$ cat src/rtl/sub_seq.sv
`timescale 1ns/1ps
// sub_seq: chunk-serial subtractor.
// Computes diff = a - b - borrow_in one CHUNK-bit slice per clock, LSB slice
// first, with valid/ready handshakes on the operand and result sides.
// The narrow subtract cell is reused WIDTH/CHUNK times per operation.
module sub_seq #(
  parameter int WIDTH = 32,
  parameter int CHUNK = 8
) (
  input  logic             clk_i,
  input  logic             rst_ni,
  input  logic             valid_i,
  output logic             ready_o,
  input  logic [WIDTH-1:0] a_i,
  input  logic [WIDTH-1:0] b_i,
  input  logic             borrow_i,
  output logic             valid_o,
  input  logic             ready_i,
  output logic [WIDTH-1:0] diff_o,
  output logic             borrow_o,
  output logic             overflow_o
);

  localparam int NCHUNK = WIDTH / CHUNK;
  localparam int CNT_W  = (NCHUNK > 1) ? $clog2(NCHUNK) : 1;
  localparam logic [CNT_W-1:0] LAST_SLICE = CNT_W'(NCHUNK - 1);

  // A slice width that does not tile the operand cannot be sequenced.
  generate
    if ((WIDTH % CHUNK) != 0) begin : g_bad_chunk
      $fatal(1, "sub_seq: CHUNK must divide WIDTH exactly");
    end
  endgenerate

  typedef enum logic [1:0] {
    IDLE = 2'd0,
    CALC = 2'd1,
    DONE = 2'd2
  } state_t;

  state_t           state_reg, state_next;
  logic [CNT_W-1:0] cnt_reg, cnt_next;
  logic [WIDTH-1:0] a_reg, a_next;
  logic [WIDTH-1:0] b_reg, b_next;
  logic             borrow_reg, borrow_next;
  logic [WIDTH-1:0] diff_reg, diff_next;
  logic             ovf_reg, ovf_next;

  // Operand slices, viewed as arrays so the active one is picked by counter.
  logic [CHUNK-1:0] a_slice [NCHUNK];
  logic [CHUNK-1:0] b_slice [NCHUNK];
  logic [CHUNK-1:0] a_cur;
  logic [CHUNK-1:0] b_cur;
  logic [CHUNK:0]   slice_sub;
  logic             slice_last;

  genvar gi;
  generate
    for (gi = 0; gi < NCHUNK; gi++) begin : g_slice
      assign a_slice[gi] = a_reg[gi*CHUNK +: CHUNK];
      assign b_slice[gi] = b_reg[gi*CHUNK +: CHUNK];
    end
  endgenerate

  // Select the operand slices addressed by the slice counter.
  always_comb begin
    a_cur = '0;
    b_cur = '0;
    for (int k = 0; k < NCHUNK; k++) begin
      if (cnt_reg == CNT_W'(k)) begin
        a_cur = a_slice[k];
        b_cur = b_slice[k];
      end
    end
  end

  // One narrow subtract cell; the extra top bit is the slice borrow-out.
  assign slice_sub  = {1'b0, a_cur} - {1'b0, b_cur} - {{CHUNK{1'b0}}, borrow_reg};
  assign slice_last = (cnt_reg == LAST_SLICE);

  // State and datapath registers; reset clears every result bit.
  always_ff @(posedge clk_i or negedge rst_ni) begin
    if (!rst_ni) begin
      state_reg  <= IDLE;
      cnt_reg    <= '0;
      a_reg      <= '0;
      b_reg      <= '0;
      borrow_reg <= 1'b0;
      diff_reg   <= '0;
      ovf_reg    <= 1'b0;
    end else begin
      state_reg  <= state_next;
      cnt_reg    <= cnt_next;
      a_reg      <= a_next;
      b_reg      <= b_next;
      borrow_reg <= borrow_next;
      diff_reg   <= diff_next;
      ovf_reg    <= ovf_next;
    end
  end

  // Next-state and datapath update: accept, ripple slices, hold result.
  always_comb begin
    state_next  = state_reg;
    cnt_next    = cnt_reg;
    a_next      = a_reg;
    b_next      = b_reg;
    borrow_next = borrow_reg;
    diff_next   = diff_reg;
    ovf_next    = ovf_reg;
    unique case (state_reg)
      IDLE: begin
        if (valid_i) begin
          a_next      = a_i;
          b_next      = b_i;
          borrow_next = borrow_i;
          cnt_next    = '0;
          diff_next   = '0;
          ovf_next    = 1'b0;
          state_next  = CALC;
        end
      end
      CALC: begin
        for (int k = 0; k < NCHUNK; k++) begin
          if (cnt_reg == CNT_W'(k)) begin
            diff_next[k*CHUNK +: CHUNK] = slice_sub[CHUNK-1:0];
          end
        end
        borrow_next = slice_sub[CHUNK];
        if (slice_last) begin
          // The top bit of the last slice is the result sign bit.
          ovf_next   = (a_reg[WIDTH-1] != b_reg[WIDTH-1]) &&
                       (slice_sub[CHUNK-1] != a_reg[WIDTH-1]);
          cnt_next   = '0;
          state_next = DONE;
        end else begin
          cnt_next = cnt_reg + CNT_W'(1);
        end
      end
      DONE: begin
        if (ready_i) begin
          state_next = IDLE;
        end
      end
      default: begin
        state_next = IDLE;
      end
    endcase
  end

  assign ready_o    = (state_reg == IDLE);
  assign valid_o    = (state_reg == DONE);
  assign diff_o     = diff_reg;
  assign borrow_o   = borrow_reg;
  assign overflow_o = ovf_reg;

endmodule
$ cat config.mk
export PLATFORM = ihp-sg13g2
export DESIGN_NAME = sub_seq
export DESIGN_NICKNAME = d
export VERILOG_FILES = /design/src/rtl/sub_seq.sv
export SDC_FILE = /design/constraint.sdc
export NUM_CORES = 1
export LEC_CHECK = 0
export ABC_CLOCK_PERIOD_IN_PS = 3000
export BUFFER_PORTS_ARGS = -buffer_cell sg13g2_buf_1
export CORE_ASPECT_RATIO = 1.2
export CORE_MARGIN = 25
export CORE_UTILIZATION = 35
export CTS_CLUSTER_DIAMETER = 200
export CTS_CLUSTER_SIZE = 8
export DETAILED_ROUTE_END_ITERATION = 8
export SYNTH_ARGS = -nofsm -noshare
export SYNTH_HDL_FRONTEND = slang
export SYNTH_SLANG_ARGS = --single-unit
$ cat constraint.sdc
create_clock -name clk_i -period 3 [get_ports clk_i]
set_clock_uncertainty 0.2 [all_clocks]
set_input_delay 0.6 -clock clk_i [delete_from_list [all_inputs] [get_ports clk_i]]
set_output_delay 0.6 -clock clk_i [all_outputs]
set_load 0.02 [all_outputs]
==> results.json, run 1 <==
{
  "critPathMaxFanout": 8,
  "worstPathRequired_ps": 2960,
  "grt_max_degree": 17,
  "floorplan.tapcells": 0,
  "wl_per_cell_um": 33.08,
  "synth_area_per_cell_sq_um": 24.53,
  "core-area_sq_mm": 0.02433,
  "drtPass1Iterations": 4,
  "synth_ff_type": "dfrbpq_1",
  "endpoint_kind": "flop",
  "dp_hpwl_um": 13750,
  "antenna_found_initial": 0,
  "grt_pass1_vias": 3393,
  "slowest_delay_ps": 350,
  "synth.most_common_cell": "dfrbpq_1",
  "yosys_register_bits": 102,
  "grt_usage_pct": 5.332,
  "crit_path_start_kind": "flop",
  "fin_nets": 564,
  "drive_gt1_share_pct": 5.169,
  "cp_cell_sequence": "buf_1 > mux4_1 > nor2b_1 > nor4_2 > o21ai_1 > a21o_1 > a21oi_2 > xnor2_1 > o21ai_1",
  "synth_warnings": 1,
  "cts_tree": "done",
  "syn_to_final_growth_pct": 17.09,
  "finalSetupTns_ps": 0,
  "dieHeight_um": 222.5,
  "synth.distinct_cells": 27,
  "max-slew-margin-rel_pct": 87.24,
  "status": "finished, violations left",
  "critical_path_class": "reg -> reg",
  "failed_checks": "max-fanout violations",
  "h-tree-depth": 4,
  "portBuffers": 104,
  "yosysTopAreaCell": "dfrbpq_1",
  "clock_sinks": 102,
  "hold_violations": 0,
  "report.final.setup_viol": 0,
  "ant_nets": 0,
  "grt_pass1_wl_um": 24980,
  "viasPerCell": 6.074,
  "rsz0062_at_grt": "false",
  "path_clk_slew_ps": 30,
  "drv_fanout": 1,
  "placed_area_sq_mm": 0.009364,
  "synth_common_cells": "dfrbpq_1 (102), mux2_1 (79), o21ai_1 (25)",
  "syn-cell-area_sq_mm": 0.008684,
  "slew_viol_final": 0,
  "synth.area.top_cells": "dfrbpq_1 (58%), mux2_1 (17%), mux4_1 (7.0%)",
  "fp.dieW_um": 193.8,
  "io_pins": 105,
  "vias": 3055,
  "synth_fp_nets": 423,
  "clk_latency_ps": 300,
  "fin_crit_sh_pct": 75.22,
  "start_util_pct": 35.69,
  "cts_buffers": 17,
  "n_antenna_cell": 0,
  "grt_overflow": 0,
  "syn_inst": 354,
  "drtIter0Drc": 108,
  "netlist.area_leader.share_pct": 57.54,
  "design_area_sq_mm": 0.01017,
  "wl_um": 16640,
  "seq_area_frac_synth_pct": 57.54,
  "ctsResizeCount": 0,
  "slowest_stage": "mux4_1",
  "tightest_slew_ps": 319.9,
  "root_buffer": "buf_8",
  "dieArea_sq_mm": 0.04313,
  "holdCritPathClass": "reg -> reg",
  "place.gp.congestion": 0.5444,
  "crit_path_frequent_cell": "o21ai_1",
  "period_minus_slack_ps": 2257,
  "cts_setup_buffers": 0,
  "clock.fmax_ghz": 0.4431,
  "cts_buffer_depth": 2,
  "route.detailed.drc": 0,
  "postCtsHoldBufs": 0,
  "arrival_ps": 2210,
  "rows": 45,
  "cap_violations": 0
}
-- per-stage QoR --
stage | hold WS, ps | cells | util (%) | worst slack [ps]
after floorplan | 98.59 | 354 | - | 1330
after global placement | 73.08 | 476 | 38.49 | 834.1
after detailed placement | 75.59 | 476 | 38.49 | 718.5
after CTS | 84.41 | 503 | 41.79 | 713.7
after global routing | 94.71 | 503 | 41.79 | 608.1
final | 81.24 | 503 | 41.79 | 743.3
-- worst max-delay path: cells and delay by family (launching register included) --
family | cells | cell delay (ps)
and+or+nand+nor | 2 | 240
xor gates and xnor gates | 1 | 180
DFF | 1 | 260
buffers and inverters | 1 | 310
AOI/OAI and AO/OA | 4 | 580
muxes | 1 | 350
-- layer usage --
layer   GRT usage [%]  wire length, um  vias to the layer above
Metal5              0                0                        -
Metal4              0              110                        0
Metal3          8.904             7756                       19
Metal2          12.82             8770                     1398
Metal1              -                -                     1638
-- placed cells by master (no fill, tap or decap), drive strengths merged --
cell type / count
buf: 159
dfrbpq: 102
mux2: 80
o21ai: 25
nand2: 22
inv: 19
mux4: 16
nand3: 13
nand2b: 13
nor2: 12
xnor2: 12
nor2b: 9
a21oi: 6
and2: 4
xor2: 3
a21o: 2
a22oi: 2
nor4: 1
nor3: 1
or2: 1
nand4: 1
-- cells by family (layout without fill, tap and decap cells) --
logic type	after synthesis	after routing	share of synthesized area [%]
mux	96	96	23.76
xor+xnor	15	15	2.507
flops	102	102	57.54
simple gates	77	77	7.710
compound gates	35	35	3.844
buf+inv	29	178	4.639
-- worst paths after layout --
check                      startpoint         end  slack, ps  depth (start not counted)
setup / recovery           cnt_reg[1]  diff_o[31]        740                          9
setup reg to reg           cnt_reg[1]  diff_o[31]        740                          9
hold reg to reg            diff_o[30]  diff_o[30]         80                          2
max in group asynchronous      rst_ni    b_reg[9]       1470                          4
min in group asynchronous      rst_ni   a_reg[15]        390                          1
hold / removal             diff_o[30]  diff_o[30]         80                          2
-- final cells by class --
| class | instances | area [sq um] |
|---|---|---|
| Fill cell | 1419 | 14160 |
| Sequential cell | 102 | 4997 |
| Multi-Input combinational cell | 223 | 3284 |
| Timing Repair Buffer | 142 | 1034 |
| Clock buffer | 17 | 749.3 |
| Clock inverter | 10 | 54.43 |
| Inverter | 9 | 48.99 |
Power of run 1 is left out: the tool's default activity adds up to more than one toggle a clock period on the data nets, which glitch-free logic cannot reach.
==> inputs of run 2 (changes only) <==
- ABC_AREA: default -> 1
- ABC_CLOCK_PERIOD_IN_PS: 3000 -> 2000
- clock period: 3 -> 2 ns (I/O delays scaled with it)
==> run 2 against run 1 <==
Against the previous run: worst setup slack worse by 740 ps; wire length increased by 10%; synthesized cell count rose by 23%; core utilization is 3.0 points higher; largest cell class unchanged; hold slack better by 2.6 ps; the run still ends with max-fanout violations unresolved; non-clock buffer count rose by 50.
==> results.json, run 2 <==
{
  "dp.cells": 580,
  "startpoint": "cnt_reg[0]",
  "yosysTopAreaCell": "dfrbpq_1",
  "cts_buffers": 17,
  "dieHeight_um": 221.0,
  "fp.dieW_um": 192.5,
  "n_antenna_cell": 0,
  "vias": 3719,
  "tightest_slew_ps": 295.2,
  "status": "finished, violations left",
  "critical_path_class": "reg -> reg",
  "grt_usage_pct": 5.816,
  "root_buffer": "buf_8",
  "fillers": 1406,
  "clk_latency_ps": 290,
  "place.gp.congestion": 0.5444,
  "synth_warnings": 1,
  "core-area_sq_mm": 0.02363,
  "worstPathRequired_ps": 1970,
  "netlist.area_leader.share_pct": 58.58,
  "h-tree-depth": 4,
  "finalSetupTns_ps": 0,
  "fin_crit_sh_pct": 99.92,
  "grt_pass1_wl_um": 27120,
  "crit_path_frequent_cell": "nand2_2",
  "crit_cells": 16,
  "portBuffers": 104,
  "final_common_cell": "buf_1",
  "synth_common_cells": "dfrbpq_1 (102), mux2_1 (57), a21oi_1 (46), nor2_1 (46), nand2_1 (40)",
  "max-slew-margin-rel_pct": 88.23,
  "wl_um": 18380,
  "slowest_delay_ps": 220,
  "synth.area.top_cells": "dfrbpq_1 (59%), mux2_1 (12%), a21oi_1 (4.9%)",
  "start_util_pct": 36.10,
  "failed_checks": "max-fanout violations",
  "grt_overflow": 0,
  "syn-cell-area_sq_mm": 0.008531,
  "period_minus_slack_ps": 1998,
  "slowest_stage": "dfrbpq_2",
  "synth.distinct_cells": 30,
  "drive_gt1_share_pct": 10.25,
  "antenna_found_initial": 0,
  "postCtsHoldBufs": 0,
  "synth_fp_nets": 503,
  "drtPass1Iterations": 4,
  "rows": 44,
  "r2r-start": "cnt_reg[0]",
  "path_buf_inv": 4,
  "r2r_cells": 16,
  "syn_to_final_growth_pct": 24.01,
  "cts_buffer_depth": 2,
  "final_cell_mix": "buf_1 (171), dfrbpq_1 (100), mux2_1 (57)",
  "clock_sinks": 102,
  "endpoint_kind": "flop",
  "holdCritPathClass": "in -> reg",
  "report.final.setup_viol": 0,
  "crit_family": "simple AND/OR/NAND/NOR gates",
  "grt_max_degree": 17,
  "rsz0062_at_grt": "true",
  "cts_tree": "done",
  "floorplan.tapcells": 0,
  "fin_nets": 695,
  "wl_per_cell_um": 28.98,
  "cap_violations": 0,
  "synth_area_per_cell_sq_um": 19.66,
  "synth.most_common_cell": "dfrbpq_1",
  "cp_cell_sequence": "buf_2 > nor2_2 > buf_8 > a22oi_1 > nand3_1 > xnor2_1 > xor2_1 > nand3_1 > nand2_2 > nand2_2 > nand2_2 > buf_1 > a21oi_1 > o21ai_1 > buf_2 > a21oi_1",
  "route.detailed.drc": 0,
  "drv_fanout": 1,
  "grt_pass1_vias": 3839,
  "dp_hpwl_um": 15000,
  "hold_depth": 3,
  "worstHoldStart": "b_i[0]",
  "synth_ff_type": "dfrbpq_1",
  "seq_area_frac_synth_pct": 58.58,
  "drtIter0Drc": 151,
  "arrival_ps": 1970,
  "critPathMaxFanout": 6,
  "syn_inst": 434,
  "viasPerCell": 5.866,
  "path_clk_slew_ps": 30,
  "io_pins": 105,
  "crit_path_start_kind": "flop",
  "yosys_register_bits": 102,
  "clock.fmax_ghz": 0.5004,
  "dieArea_sq_mm": 0.04255,
  "stdcell_count": 634,
  "slew_viol_final": 0,
  "ant_nets": 0,
  "hold_violations": 0
}
==> run 2: changes by cell type in the layout (fill, tap and decap cells not counted), sizes merged, moves of 5 or more <==
cell / previous run / this run
xnor2: 12 / 5
nand2: 22 / 51
mux2: 80 / 57
nor2: 12 / 49
mux4: 16 / 0
a22oi: 2 / 18
a21oi: 6 / 48
nor2b: 9 / 4
o21ai: 25 / 16
inv: 19 / 39
buf: 159 / 209
==> run 2: final cells by class <==
cell class / count / area [sq um] / area share [%]
Clock inverter: 10 / 54.43 / 0.5145
Inverter: 29 / 177.8 / 1.681
Multi-Input combinational cell: 284 / 3115 / 29.45
Sequential cell: 102 / 5000 / 47.26
Timing Repair Buffer: 192 / 1482 / 14.01
Clock buffer: 17 / 749.3 / 7.083
==> run 2: worst paths after layout <==
kind,slack (ps),endpoint
max,2,diff_o[22]
min,80,b_reg[0]
max reg2reg,2,diff_o[22]
min reg2reg,90,b_reg[20]
max in group asynchronous,950,diff_o[25]
min in group asynchronous,260,a_reg[21]
==> run 2: repair_timing <==
action	in CTS	in global routing
pin swaps	5	19
cloned	0	0
gates resized for setup	2	10
endpoints found under the setup margin	6	18
setup buffers	7	21
==> run 2: per-stage QoR <==
step / util, % / setup slack, ps / area [sq um] / hold slack, ps
2_1_floorplan: - / 135.4 / 8531 / 69.05
3_3_place_gp: 40.33 / 43.21 / 9529 / 88.14
3_5_place_dp: 40.33 / -54.96 / 9529 / 87.74
4_1_cts: 44.03 / 6.256 / 10400 / 60.74
5_1_grt: 44.77 / -155.5 / 10580 / 54.04
6_report: 44.77 / 1.660 / 10580 / 83.81
==> run 2: logic make-up after synthesis <==
logic type / synth area share (%)
buffers and inverters: 5.126
flip-flops: 58.58
multiplexers: 12.12
XOR/XNOR: 1.702
AO/OA/AOI/OAI: 9.903
AND/OR/NAND/NOR: 12.57
==> run 2: per-layer routing <==
layer / global-route usage (%) / wire length, um
Metal3: 9.368 / 8323
Metal5: 0 / 22
Metal2: 14.43 / 9473
Metal4: 0 / 557
==> run 2: worst min-delay path: stages <==
cell     delay, ps
buf_1           60
nor2_1          60
a21oi_1         30
Power of run 2 is left out for the same reason.
==> inputs of run 3 (changes only) <==
- ABC_AREA: 1 -> default
- REMOVE_ABC_BUFFERS: default -> 1
==> run 3 against run 2 <==
Against the previous run: the flow still finishes with violations (max-fanout violations); final area is 2.9% lower; wire length is 7.7% lower; sequential share of layout area is 1.4 points higher; non-clock buffer count is 44 lower; hold slack worse by 2.7 ps; flip-flop and latch count stayed put; final cell count is 20% lower; global-route usage is 0.36 points lower; clock-buffer cell count stayed put; highest routed layer is now Metal4.
==> results.json, run 3 (synthesis results as in run 1) <==
{
  "clk_latency_ps": 310,
  "floorplan.tapcells": 0,
  "vias": 3046,
  "drv_fanout": 1,
  "drtIter0Drc": 119,
  "endpoint_kind": "flop",
  "grt_pass1_vias": 3595,
  "report.final.setup_viol": 0,
  "grt_overflow": 0,
  "finalSetupTns_ps": 0,
  "path_buf_inv": 1,
  "cts_buffers": 17,
  "clock_sinks": 102,
  "dp_hpwl_um": 13770,
  "cap_violations": 0,
  "multi_input_area_sq_mm": 0.003284,
  "cts_buffer_depth": 2,
  "crit_path_start_kind": "flop",
  "post-place-ws_ps": 71.15,
  "n_antenna_cell": 0,
  "critPathMaxFanout": 8,
  "grt_usage_pct": 5.456,
  "place.gp.congestion": 0.5141,
  "drtPass1Iterations": 4,
  "slowest_stage": "mux4_1",
  "final_cell_mix": "buf_1 (141), dfrbpq_1 (102), mux2_1 (79)",
  "slew_viol_final": 0,
  "fin_nets": 570,
  "rows": 45,
  "crit_family": "compound AO/OA/AOI/OAI gates",
  "tightest_slew_ps": 256.8,
  "cp_cell_sequence": "buf_8 > mux4_1 > nor2b_1 > nor4_2 > o21ai_1 > a21o_1 > a21oi_2 > xnor2_1 > o21ai_1",
  "viasPerCell": 5.984,
  "hold_violations": 0,
  "dieHeight_um": 222.5,
  "slowest_delay_ps": 270,
  "h-tree-depth": 4,
  "fp.dieW_um": 193.8,
  "stdcell_count": 509,
  "dieArea_sq_mm": 0.04313,
  "path_clk_slew_ps": 30,
  "holdCritPathClass": "in -> reg",
  "worstPathRequired_ps": 1960,
  "antenna_found_initial": 0,
  "portBuffers": 104,
  "hold_ws_ps": 81.09,
  "io_pins": 105,
  "drive_gt1_share_pct": 6.090,
  "core-area_sq_mm": 0.02433,
  "ff_latch_area_sq_mm": 0.004997,
  "grt_max_degree": 17,
  "ant_nets": 0,
  "max-slew-margin-rel_pct": 89.76,
  "clock.fmax_ghz": 0.5278,
  "critical_path_class": "reg -> reg",
  "setup_ws_ps": 105.3,
  "root_buffer": "buf_8",
  "dp.cells": 481,
  "rsz0062_at_grt": "false",
  "status": "finished, violations left",
  "cts_tree": "done",
  "fillers": 1455,
  "fin_crit_sh_pct": 94.74,
  "arrival_ps": 1860,
  "start_util_pct": 35.69,
  "wl_per_cell_um": 33.33,
  "syn_to_final_growth_pct": 18.26,
  "wl_um": 16970,
  "crit_path_frequent_cell": "o21ai_1",
  "failed_checks": "max-fanout violations",
  "period_minus_slack_ps": 1895,
  "grt_pass1_wl_um": 25750,
  "route.detailed.drc": 0,
  "final_common_cell": "buf_1"
}
run 3: timing repair:
action,4_1_cts,5_1_grt
setup buffers,0,1
resized for setup,0,1
setup endpoints to repair,0,4
hold buffers,0,0
run 3: routing by layer:
layer / part of all wire [%] / wire, um / up-vias / track usage [%]
Metal5: 0 / 0 / - / 0
Metal4: 0.47 / 80 / 0 / 0
Metal3: 49 / 8276 / 10 / 9.434
Metal2: 51 / 8609 / 1386 / 12.71
Metal1: - / - / 1650 / -
run 3: area by class of cell:
type	instances	share of cell area [%]
Timing Repair Buffer	148	11.06
Multi-Input combinational cell	223	31.98
Inverter	9	0.4770
Sequential cell	102	48.66
Clock inverter	10	0.5300
Clock buffer	17	7.297
run 3: worst reg2reg max path, stage by stage, from the launching register on:
cell	delay, ps
dfrbpq_1	250
buf_8	130
mux4_1	270
nor2b_1	100
nor4_2	140
o21ai_1	140
a21o_1	150
a21oi_2	110
xnor2_1	150
o21ai_1	120
run 3: path summary, 6_finish.rpt:
| path | from | endpoint | depth (start not counted) | slack (ps) |
|---|---|---|---|---|
| max | cnt_reg[1] | diff_o[7] | 9 | 110 |
| min in group asynchronous | rst_ni | a_reg[0] | 2 | 360 |
| min | b_i[17] | b_reg[17] | 2 | 80 |
| min reg2reg | diff_o[3] | diff_o[3] | 2 | 90 |
| max reg2reg | cnt_reg[1] | diff_o[7] | 9 | 110 |
| max in group asynchronous | rst_ni | b_reg[31] | 3 | 830 |
run 3: through the flow:
| stage | util [%] | cell area (sq um) |
|---|---|---|
| 2_1_floorplan | - | 8330 |
| 3_3_place_gp | 38.87 | 9457 |
| 3_5_place_dp | 38.87 | 9457 |
| 4_1_cts | 42.17 | 10260 |
| 5_1_grt | 42.21 | 10270 |
| 6_report | 42.21 | 10270 |
Power of run 3 is left out for the same reason.
